<file path="config.mk">
export PLATFORM = asap7
export DESIGN_NAME = gpio_in_filter
export DESIGN_NICKNAME = d
export VERILOG_FILES = /design/src/rtl/gpio_in_filter.sv
export SDC_FILE = /design/constraint.sdc
export NUM_CORES = 1
export LEC_CHECK = 0
export BUFFER_PORTS_ARGS = -buffer_cell BUFx2_ASAP7_75t_R
export CAP_MARGIN = 40
export CORE_AREA = 2 2 9.1 9.3
export CORNER = BC
export CTS_CLUSTER_DIAMETER = 8
export DETAILED_ROUTE_END_ITERATION = 10
export DIE_AREA = 0 0 11.1 11.3
export PLACE_DENSITY = 0.82
export SETUP_SLACK_MARGIN = 20.0
export SLEW_MARGIN = 15
export SYNTH_ARGS = -nofsm -noshare
export SYNTH_HDL_FRONTEND = slang
export SYNTH_SLANG_ARGS = --single-unit
</file>
<file path="constraint.sdc">
# times in ps, capacitances in fF
create_clock -name clk -period 276 [get_ports clk]
set_clock_uncertainty 20 [all_clocks]
set_input_delay 55.2 -clock clk [delete_from_list [all_inputs] [get_ports clk]]
set_output_delay 55.2 -clock clk [all_outputs]
set_load 1 [all_outputs]
</file>
<file path="src/rtl/gpio_in_filter.sv">
`timescale 1ns/1ps
`default_nettype none
// ============================================================================
//  Module   : gpio_in_filter
//  Purpose  : Synchronises and debounces raw GPIO pad inputs. Each bit has its
//             own mismatch counter and its own sticky change flag. The flags
//             are combined with a per-bit mask into a single interrupt line.
//  Revision : 1.0  initial release
// ----------------------------------------------------------------------------
//  Ports
//    clk        in   1           single clock, rising edge
//    rst        in   1           asynchronous, active-low reset
//    pad_in     in   DATA_WIDTH  raw, asynchronous external pins
//    clr_en     in   1           flag-clear write strobe
//    clr_mask   in   DATA_WIDTH  write-1-to-clear mask, used when clr_en=1
//    irq_mask   in   DATA_WIDTH  per-bit interrupt enable
//    gpio_in_db out  DATA_WIDTH  debounced level (registered)
//    edge_flags out  DATA_WIDTH  sticky per-bit change flags (registered)
//    irq        out  1           OR of (edge_flags AND irq_mask), combinational
// ============================================================================
module gpio_in_filter #(
  parameter int DATA_WIDTH      = 8,
  parameter int DEBOUNCE_CYCLES = 4   // legal range 1..255
) (
  input  logic                  clk,
  input  logic                  rst,
  input  logic [DATA_WIDTH-1:0] pad_in,
  input  logic                  clr_en,
  input  logic [DATA_WIDTH-1:0] clr_mask,
  input  logic [DATA_WIDTH-1:0] irq_mask,
  output logic [DATA_WIDTH-1:0] gpio_in_db,
  output logic [DATA_WIDTH-1:0] edge_flags,
  output logic                  irq
);

  // Counter only has to reach DEBOUNCE_CYCLES-1, but is sized from
  // DEBOUNCE_CYCLES+1 so it never collapses to zero width.
  localparam int c_cnt_w_raw = $clog2(DEBOUNCE_CYCLES + 1);
  localparam int c_cnt_w     = (c_cnt_w_raw < 1) ? 1 : c_cnt_w_raw;

  localparam logic [c_cnt_w-1:0] c_cnt_max = c_cnt_w'(DEBOUNCE_CYCLES - 1);
  localparam logic [c_cnt_w-1:0] c_cnt_one = c_cnt_w'(1);

  // --------------------------------------------------------------------------
  // State
  // --------------------------------------------------------------------------
  logic [DATA_WIDTH-1:0]              sync1_q, sync1_d;
  logic [DATA_WIDTH-1:0]              sync2_q, sync2_d;
  logic [DATA_WIDTH-1:0][c_cnt_w-1:0] cnt_q,   cnt_d;
  logic [DATA_WIDTH-1:0]              db_q,    db_d;
  logic [DATA_WIDTH-1:0]              flags_q, flags_d;

  // Combinational helpers
  logic [DATA_WIDTH-1:0]              db_change;
  logic [DATA_WIDTH-1:0]              clr_vec;

  // --------------------------------------------------------------------------
  // Next-state logic
  // --------------------------------------------------------------------------
  always_comb begin
    sync1_d   = pad_in;
    sync2_d   = sync1_q;
    cnt_d     = cnt_q;
    db_d      = db_q;
    db_change = '0;
    clr_vec   = '0;
    flags_d   = flags_q;

    for (int i = 0; i < DATA_WIDTH; i++) begin
      if (sync2_q[i] == db_q[i]) begin
        // Input agrees with the accepted level: any partial count is dropped,
        // which is what rejects short glitches.
        cnt_d[i] = '0;
      end else if (cnt_q[i] >= c_cnt_max) begin
        // Final mismatch cycle: accept the new level and restart counting.
        db_d[i]  = sync2_q[i];
        cnt_d[i] = '0;
      end else begin
        cnt_d[i] = cnt_q[i] + c_cnt_one;
      end
    end

    db_change = db_d ^ db_q;

    if (clr_en) begin
      clr_vec = clr_mask;
    end

    // Set is OR-ed in after the clear so a simultaneous change wins.
    flags_d = (flags_q & ~clr_vec) | db_change;
  end

  // --------------------------------------------------------------------------
  // Registers
  // --------------------------------------------------------------------------
  always_ff @(posedge clk or negedge rst) begin
    if (!rst) begin
      sync1_q <= '0;
      sync2_q <= '0;
      cnt_q   <= '0;
      db_q    <= '0;
      flags_q <= '0;
    end else begin
      sync1_q <= sync1_d;
      sync2_q <= sync2_d;
      cnt_q   <= cnt_d;
      db_q    <= db_d;
      flags_q <= flags_d;
    end
  end

  // --------------------------------------------------------------------------
  // Outputs
  // --------------------------------------------------------------------------
  assign gpio_in_db = db_q;
  assign edge_flags = flags_q;
  assign irq        = |(flags_q & irq_mask);

endmodule

`default_nettype wire

</file>
==> results of run 1 <==
timing repair:
| action | 4_1_cts | 5_1_grt |
|---|---|---|
| endpoints found under the hold margin | 8 | 1 |
| setup buffers | 0 | 0 |
| hold buffers | 8 | 1 |
path summary, 6_finish.rpt:
| kind | start | endpoint | slack (ps) |
|---|---|---|---|
| hold reg to reg | sync1_q[2]$_DFF_PN0_ | sync2_q[2]$_DFF_PN0_ | 10 |
| setup / recovery | edge_flags[0]$_DFF_PN0_ | irq | 39 |
| hold / removal | pad_in[5] | sync1_q[5]$_DFF_PN0_ | 4 |
| max in group asynchronous | rst | edge_flags[3]$_DFF_PN0_ | 181 |
| setup reg to reg | cnt_q[0]$_DFF_PN0_ | gpio_in_db[0]$_DFFE_PN0P_ | 145 |
| min in group asynchronous | rst | sync2_q[6]$_DFF_PN0_ | 19 |
Yosys cell counts (all sizes together):
cell	count	share of area, %
DFFASRHQN	48	65
INV	24	4.3
AND2	16	5.0
XOR2	16	9.2
AO21	8	2.5
AOI21	8	3.3
NAND2	8	2.5
NOR2	8	2.5
OA21	8	2.9
AO22	4	1.9
BUF	1	0.26
OR4	1	0.36
TIEHI	1	0.16
logic make-up (layout without fill, tap and decap cells):
kind of cell | after synthesis | count (layout)
buffers and inverters | 25 | 83
other | 1 | 48
XOR/XNOR | 16 | 16
flip-flops | 48 | 48
AO/OA/AOI/OAI | 28 | 28
AND/OR/NAND/NOR | 33 | 33
layout by cell type (no fill, tap or decap):
cell type / instances
AND2x2: 16
AO21x1: 8
AO22x1: 4
AOI21x1: 8
BUFx2: 57
BUFx8: 2
DFFASRHQNx1: 48
INVx1: 16
INVx2: 5
INVx3: 3
NAND2x1: 8
NOR2x1: 8
OA21x2: 8
OR4x1: 1
TIEHIx1: 48
XOR2x2: 16
layer usage:
metal | wire (um) | share of wire, %
M3 | 209 | 47
M4 | 47 | 11
M6 | 0 | 0
M5 | 20 | 4.5
M7 | 0 | 0
M2 | 165 | 37
power by group:
part	total, uW	leakage (uW)	internal, uW	switching, uW
sequential	429	0.00550	351	77.9
clock	132	0.000522	57.2	75.2
combinational	378	0.00965	239	139
sequential cells by signal, indices dropped and copies added, names as in the netlist:
| name | count |
|---|---|
| cnt_q | 16 |
| sync2_q | 8 |
| edge_flags | 8 |
| sync1_q | 8 |
| gpio_in_db | 8 |
final cells by class:
| type | count | area share, % |
|---|---|---|
| sequential | 48 | 50.6 |
| multi-input combinational | 77 | 23.5 |
| timing repair buffer | 52 | 10.5 |
| tie | 48 | 5.84 |
| tap | 52 | 4.22 |
| inverter | 24 | 3.36 |
| clock buffer | 7 | 1.99 |
per-stage QoR:
stage | hold WS (ps) | std cells | util (%)
floorplan | 10.8 | 198 | -
CTS | 2.22 | 307 | 72.8
global placement | 11.0 | 292 | 70.2
detailed placement | 11.3 | 292 | 70.2
finish | 3.67 | 308 | 73.0
global route | 0.0472 | 308 | 73.0
==> impl_metrics.ini, run 1 <==
[floorplanning]
core-area_um2 = 49.3
fp.dieW_um = 11.1
fp.dieH_um = 11.3
dieArea_um2 = 125
initial_core_util_pct = 56.7
ios = 44
row_count = 26

[synth]
yosysSeqAreaShare_pct = 65.1
syn_area_um2 = 28.0
ys_ff_latch = 48
yosys.area_share.adder_pct = 0
synth.distinct_cells = 15
synth_warnings = 1
synth_comb_area_leader = compound AO/OA/AOI/OAI gates
synthCells = 151
synth-simple-area-share_pct = 10.4
postSynthAreaPerCell_um2 = 0.185
synth_xor_area_share_pct = 9.18
synth_compound_area_share_pct = 10.6

[finish]
fillerInstances = 270
diodes = 0
area_growth_pct = 28.6
num-nets-final = 283
multi_input_area_um2 = 8.44
layout-drive-gt1-share_pct = 41.8
seq_area_um2 = 18.2
final_cell_area_um2 = 36.0

[worst_hold_path]
hold_depth = 2
min-delay-path-class = in -> reg

[timing]
max_slew.worst_pin.slew_ps = 155
period_share_pct = 85.9
drv_slew = 0
hold_viol_final = 0
fmax_mhz = 4220
setup_violations = 0
rsz0062_at_grt = no
relSlewSlack_pct = 51.6
fin_crit_ps = 237
setup_tns_ps = 0
setup_slack_ps = 38.9

[setup_path]
startpoint_type = register
cp.required_ps = 201
crit_path_max_fanout = 2
critPathBufInv = 2
reg2reg_depth = 3
cp_slowest_cell = DFFASRHQNx1
crit_type = reg -> out
cp_top_family = flip-flops
arrival_ps = 162
critPathMaxStageDelay_ps = 55
worstPathCellList = INVx3 > AO22x1 > OR4x1 > BUFx2
crit_path_end_kind = primary output
crit_cells = 4

[route]
routed_wl_um = 443
vias_per_cell = 5.17
dr.pass1.iters = 4
avgRoutedWirePerCell_um = 1.44
num_vias = 1591
drt_iter0_drc = 41
drc = 0
drtAntennaViolNets = 0

[clocking]
cts_resized = 0
clock_latency_ps = 40
cts_sinks = 48
cts_buffers = 5
htree_num_levels = 2
cts_tree = built
clk_pin_slew_ps = 30
ctsRootBufferMaster = BUFx2
clock_path_buffers = 2

[power]
p_leak_uw = 0.0157
power.density_nw_per_um2 = 26100
power_uw = 939
ir_drop_v = 0.00521

[grt]
grt_use_total_pct = 4.44
grt_pass1_wl_um = 711
grt-busiest-layer = M2
grt_pass1_vias = 1519
m4_usage_pct = 2.44
m2_usage_pct = 9.47
grt_use_m3_pct = 8.23
grt_overflow_total = 0
grt_max_degree = 49

[status]
status = finished clean

[placement]
routabilityCongestion = 0.540
hpwlAfterDp_um = 354
port_buffers = 43
dpl_cell_area_um2 = 34.6
place_ws_ps = 75.7

[run]
max_cap_violations = 0
Note: power is estimated with default switching activity, not from simulation.
==> run 2, diff against run 1 <==
--- a/config.mk
+++ b/config.mk
@@ -7,12 +7,15 @@
 export LEC_CHECK = 0
 export BUFFER_PORTS_ARGS = -buffer_cell BUFx2_ASAP7_75t_R
 export CAP_MARGIN = 40
-export CORE_AREA = 2 2 9.1 9.3
+export CELL_PAD_IN_SITES_DETAIL_PLACEMENT = 0
+export CELL_PAD_IN_SITES_GLOBAL_PLACEMENT = 1
+export CORE_AREA = 2 2 9.8 10
 export CORNER = BC
 export CTS_CLUSTER_DIAMETER = 8
 export DETAILED_ROUTE_END_ITERATION = 10
-export DIE_AREA = 0 0 11.1 11.3
-export PLACE_DENSITY = 0.82
+export DIE_AREA = 0 0 11.8 12
+export PLACE_DENSITY_LB_ADDON = 0.1
+export REMOVE_ABC_BUFFERS = 1
 export SETUP_SLACK_MARGIN = 20.0
 export SLEW_MARGIN = 15
 export SYNTH_ARGS = -nofsm -noshare
==> constraint.sdc (replaced) <==
# times in ps, capacitances in fF
create_clock -name clk -period 276 [get_ports clk]
set_clock_uncertainty 20 [all_clocks]
set_input_delay 82.8 -clock clk [delete_from_list [all_inputs] [get_ports clk]]
set_output_delay 82.8 -clock clk [all_outputs]
set_load 1 [all_outputs]
==> run 2 against run 1 <==
Against the previous run:
- worst setup slack worse by 23 ps
- non-clock buffer count fell by 2
- global-route usage fell by 0.19 points
- sequential share of layout area is 0.24 points lower
- die area rose by 13%
- design area is 0.49% higher
- largest cell class unchanged
- fmax fell by 8.7%
- register-to-register slack hardly changed
- combinational power up 8.2%
- worst hold slack improved by 5.4 ps
==> impl_metrics.ini, run 2 (synthesis gave the netlist of run 1 again) <==
[status]
status = finished clean

[grt]
grt_pass1_vias = 1575
grt_use_total_pct = 4.26
grt_overflow_total = 0
grt_max_degree = 49
grt_pass1_wl_um = 779

[finish]
largest_reg_flops = 16
layout-drive-gt1-share_pct = 42.1
diodes = 0
fin_cells = 312
num-nets-final = 281
final_cell_mix = 48 x DFFASRHQNx1, 48 x TIEHIx1, 47 x BUFx2
area_growth_pct = 29.3
final_core_utilization_pct = 59.8
regMostFlops = cnt_q

[setup_path]
crit_path_end_kind = primary output
r2r_end = gpio_in_db[6]$_DFFE_PN0P_
crit_type = reg -> out
startpoint_type = register
arrival_ps = 157
r2r_start = cnt_q[18]$_DFF_PN0_
reg2reg_slack_ps = 144
crit_path_max_fanout = 2
reg2reg_depth = 3
cp.required_ps = 173

[placement]
routabilityCongestion = 0.514
port_buffers = 43
hpwlAfterDp_um = 362
placed_cells_incl_taps = 298

[route]
routed_wl_um = 460
vias_per_cell = 5.12
avgRoutedWirePerCell_um = 1.47
dr.pass1.iters = 2
drt_iter0_drc = 62
num_vias = 1597
drtAntennaViolNets = 0
drc = 0

[floorplanning]
fp.dieH_um = 12
dieArea_um2 = 142
fp.dieW_um = 11.8
initial_core_util_pct = 46.2
row_count = 29
core-area_um2 = 60.5
ios = 44

[clocking]
clock_latency_ps = 41
cts_sinks = 48
clk_pin_slew_ps = 31
clock_path_buffers = 2
cts_tree = built
htree_num_levels = 2
cts_buffers = 5
ctsRootBufferMaster = BUFx2

[worst_hold_path]
min_from = sync1_q[5]$_DFF_PN0_
hold_depth = 1
min-delay-path-class = reg -> reg
min_to = sync2_q[5]$_DFF_PN0_

[timing]
fin_crit_ps = 260
fmax_mhz = 3850
setup_violations = 0
max_slew.worst_pin.slew_ps = 158
relSlewSlack_pct = 50.7
rsz0062_at_grt = yes
setup_tns_ps = 0
drv_slew = 0
hold_viol_final = 0
period_share_pct = 94.1

[power]
p_leak_uw = 0.0162
power.density_nw_per_um2 = 26800
ir_drop_v = 0.00478

[run]
max_cap_violations = 0
[run 2: per-stage QoR]
| step | hold slack (ps) | power [uW] | instance area, um2 | setup WS, ps |
|---|---|---|---|---|
| floorplan | 10.8 | 716 | 29.9 | 46.7 |
| global placement | 10.9 | 812 | 34.8 | 18.2 |
| detailed placement | 11.5 | 816 | 34.8 | 18.7 |
| CTS | 9.72 | 976 | 36.0 | 15.0 |
| global route | 11.0 | 1010 | 36.1 | 7.65 |
| finish | 9.10 | 969 | 36.1 | 16.3 |
[run 2: cell type report]
| class | instances | area (um2) |
|---|---|---|
| inverters | 24 | 1.21 |
| well taps | 58 | 1.69 |
| clock buffers | 7 | 0.714 |
| tie cells | 48 | 2.10 |
| multi-input cells | 77 | 8.47 |
| repair buffers | 50 | 3.76 |
| fillers | 337 | 24.3 |
| flip-flops and latches | 48 | 18.2 |
[run 2: worst max path at each step]
stage	from	endpoint	slack, ps	cells past startpoint
floorplan	irq_mask[1]	irq	47	2
global placement	irq_mask[1]	irq	18	4
detailed placement	irq_mask[1]	irq	19	4
CTS	edge_flags[6]$_DFF_PN0_	irq	15	4
global route	edge_flags[2]$_DFF_PN0_	irq	8	4
finish	edge_flags[6]$_DFF_PN0_	irq	16	4
[run 2: report_power, final]
group          switching (uW)  internal, uW
clock                    78.5          57.3
sequential               73.3           351
combinational             146           263
total                     298           671
[run 2: worst max-delay path, stage by stage (launching register included)]
cell,delay (ps)
DFFASRHQNx1,52
INVx3,6
AO22x1,18
OR4x1,26
BUFx3,14
[run 2: what timing repair did]
action / 4_1_cts / 5_1_grt
pin swaps: 2 / 0
setup buffers: 6 / 1
endpoints found under the setup margin: 1 / 1
gates resized for setup: 2 / 1
hold buffers: 0 / 0
[run 2: routing by layer]
metal	global-route usage (%)	vias up	routed length, um
M2	9.29	873	184
M4	2.39	24	45
M3	7.84	83	209
M5	1.49	0	21
M7	0	-	0
M6	0	0	0
M1	-	617	-
==> run 3, diff against run 2 <==
--- a/config.mk
+++ b/config.mk
@@ -5,15 +5,16 @@
 export SDC_FILE = /design/constraint.sdc
 export NUM_CORES = 1
 export LEC_CHECK = 0
+export ABC_AREA = 1
 export BUFFER_PORTS_ARGS = -buffer_cell BUFx2_ASAP7_75t_R
 export CAP_MARGIN = 40
 export CELL_PAD_IN_SITES_DETAIL_PLACEMENT = 0
 export CELL_PAD_IN_SITES_GLOBAL_PLACEMENT = 1
-export CORE_AREA = 2 2 9.8 10
+export CORE_AREA = 2 2 10 10.2
 export CORNER = BC
 export CTS_CLUSTER_DIAMETER = 8
 export DETAILED_ROUTE_END_ITERATION = 10
-export DIE_AREA = 0 0 11.8 12
+export DIE_AREA = 0 0 12 12.2
 export PLACE_DENSITY_LB_ADDON = 0.1
 export REMOVE_ABC_BUFFERS = 1
 export SETUP_SLACK_MARGIN = 20.0
==> run 3 against run 2 <==
Against the previous run:
- non-clock buffer count grew 2
- register-to-register slack about the same
- final cell count rose by 6.7%
- critical path type unchanged
- largest cell class unchanged
==> impl_metrics.ini, run 3 <==
[route]
vias_per_cell = 5.14
avgRoutedWirePerCell_um = 1.43
drt_iter0_drc = 53
routed_wl_um = 475
drtAntennaViolNets = 0
dr.pass1.iters = 2
num_vias = 1711
drc = 0

[synth]
synth_warnings = 1
yosysSeqAreaShare_pct = 60.6
synth.distinct_cells = 23
ys_top_cells_by_area = DFFASRHQNx1 61%, NAND2x2 6.3%, NOR2x1 6.1%
syn_area_um2 = 30.0
synthTopCellsByCount = 48 x DFFASRHQNx1, 21 x INVx1, 21 x NOR2x1
ys.flop_type = DFFASRHQNx1
synth_top_area_share_pct = 60.6
yosys.area.top_type = DFFASRHQNx1
synth-async-reset-ratio_pct = 100
postSynthAreaPerCell_um2 = 0.178
synth_most_common_cell = DFFASRHQNx1
ys_ff_latch = 48
synthCells = 169

[grt]
grt_pass1_vias = 1671
grt_max_degree = 32
grt_pass1_wl_um = 791
grt_use_total_pct = 4.19
grt_overflow_total = 0

[run]
max_cap_violations = 0

[timing]
max_slew.worst_pin.slew_ps = 109
setup_tns_ps = 0
relSlewSlack_pct = 65.9
hold_viol_final = 0
rsz0062_at_grt = yes
setup_violations = 0
fin_crit_ps = 257
period_share_pct = 93.2
fmax_mhz = 3890
drv_slew = 0

[finish]
diodes = 0
layout-drive-gt1-share_pct = 41.5
area_growth_pct = 28.1
regMostFlops = cnt_q
final_cell_mix = 48 x DFFASRHQNx1, 48 x TIEHIx1, 47 x BUFx2
num-nets-final = 301
fillerInstances = 350
largest_reg_flops = 16

[power]
ir_drop_v = 0.00442
power.density_nw_per_um2 = 25900
power_uw = 997
p_leak_uw = 0.0179

[clocking]
cts_sinks = 48
htree_num_levels = 2
cts_buffers = 5
cts_hold_buffers = 0
clock_latency_ps = 42
clock_path_buffers = 2
ctsRootBufferMaster = BUFx2
clk_pin_slew_ps = 31
cts_tree = built

[status]
status = finished clean

[placement]
hpwlAfterDp_um = 378
routabilityCongestion = 0.524
port_buffers = 43

[setup_path]
worstPathCellList = INVx3 > NAND2x2 > NAND2x2 > NOR2x2 > NAND2x2 > BUFx3
crit_path_max_fanout = 2
crit_path_end_kind = primary output
cp_common_cell = NAND2x2
critPathMaxStageDelay_ps = 53
startpoint_type = register
arrival_ps = 154
crit_type = reg -> out
cp_slowest_cell = DFFASRHQNx1
cp.required_ps = 173

[floorplanning]
initial_core_util_pct = 48.3
fp.dieW_um = 12
core-area_um2 = 62.2
ios = 44
dieArea_um2 = 146
fp.dieH_um = 12.2
row_count = 29

[worst_hold_path]
min-delay-path-class = reg -> reg
==> run 3: path summary, 6_finish.rpt <==
| check | startpoint | to | slack (ps) | cells past startpoint |
|---|---|---|---|---|
| worst min-delay path | sync1_q[7]$_DFF_PN0_ | sync2_q[7]$_DFF_PN0_ | 10 | 1 |
| min in group asynchronous | rst | gpio_in_db[0]$_DFFE_PN0P_ | 29 | 1 |
| worst max register to register | sync2_q[6]$_DFF_PN0_ | cnt_q[19]$_DFF_PN0_ | 144 | 2 |
| worst min register to register | sync1_q[7]$_DFF_PN0_ | sync2_q[7]$_DFF_PN0_ | 10 | 1 |
| max in group asynchronous | rst | cnt_q[16]$_DFF_PN0_ | 141 | 2 |
| worst max-delay path | edge_flags[3]$_DFF_PN0_ | irq | 19 | 6 |
==> run 3: where the power goes <==
group	internal, uW	leakage [uW]	switching (uW)	total (uW)
Clock	59.4	0.000571	82.6	142
Sequential	342	0.00542	75.2	417
Combinational	238	0.0119	199	437
Total	640	0.0179	357	997
==> run 3: cells by family (layout without fill, tap and decap cells) <==
kind of cell              count (synthesis)  after routing  share of synthesized area, %
other                                     1             48                         0.146
and+or+nand+nor                          55             55                          19.3
xor gates and xnor gates                 13             13                          7.04
DFF                                      48             48                          60.6
AOI/OAI and AO/OA                        19             19                          6.94
buffers and inverters                    33             92                          6.02
==> run 3: metal layers <==
metal	wire [um]	track usage [%]	up-vias
M1	-	-	658
M2	162	7.97	927
M3	233	8.35	91
M4	38	1.78	35
M5	41	2.49	0
M6	0	0	0
M7	0	0	-
==> run 3: repair_timing <==
action,4_1_cts,5_1_grt
endpoints found under the setup margin,1,1
gates resized for setup,1,0
cloned,0,0
pin swaps,8,2
setup buffers,8,0
==> run 3: worst max-delay path, delay by kind of cell (launching register included) <==
| kind | cells | cell delay (ps) |
|---|---|---|
| buffers and inverters | 2 | 23 |
| and+or+nand+nor | 4 | 37 |
| DFF | 1 | 53 |
==> run 3: stage by stage <==
step / instance area [um2] / cells / hold slack [ps] / utilization (%) / setup WS [ps]
final: 38.5 / 333 / 9.57 / 61.9 / 18.8
after global routing: 38.5 / 333 / 9.74 / 61.9 / 10.7
after CTS: 38.5 / 333 / 9.50 / 61.9 / 17.9
after detailed placement: 37.0 / 317 / 11.1 / 59.5 / 26.5
after global placement: 37.0 / 317 / 11.1 / 59.5 / 26.7
after floorplan: 32.0 / 215 / 10.8 / - / 56.6
==> run 3: final cells by class <==
class	instances	area, um2	share of cell area (%)
Sequential cell	48	18.2	47.3
Multi-Input combinational cell	87	9.99	26.0
Timing Repair Buffer	52	3.99	10.4
Tie cell	48	2.10	5.46
Inverter	32	1.72	4.47
Tap cell	58	1.69	4.40
Clock buffer	7	0.714	1.86
Clock inverter	1	0.0729	0.189
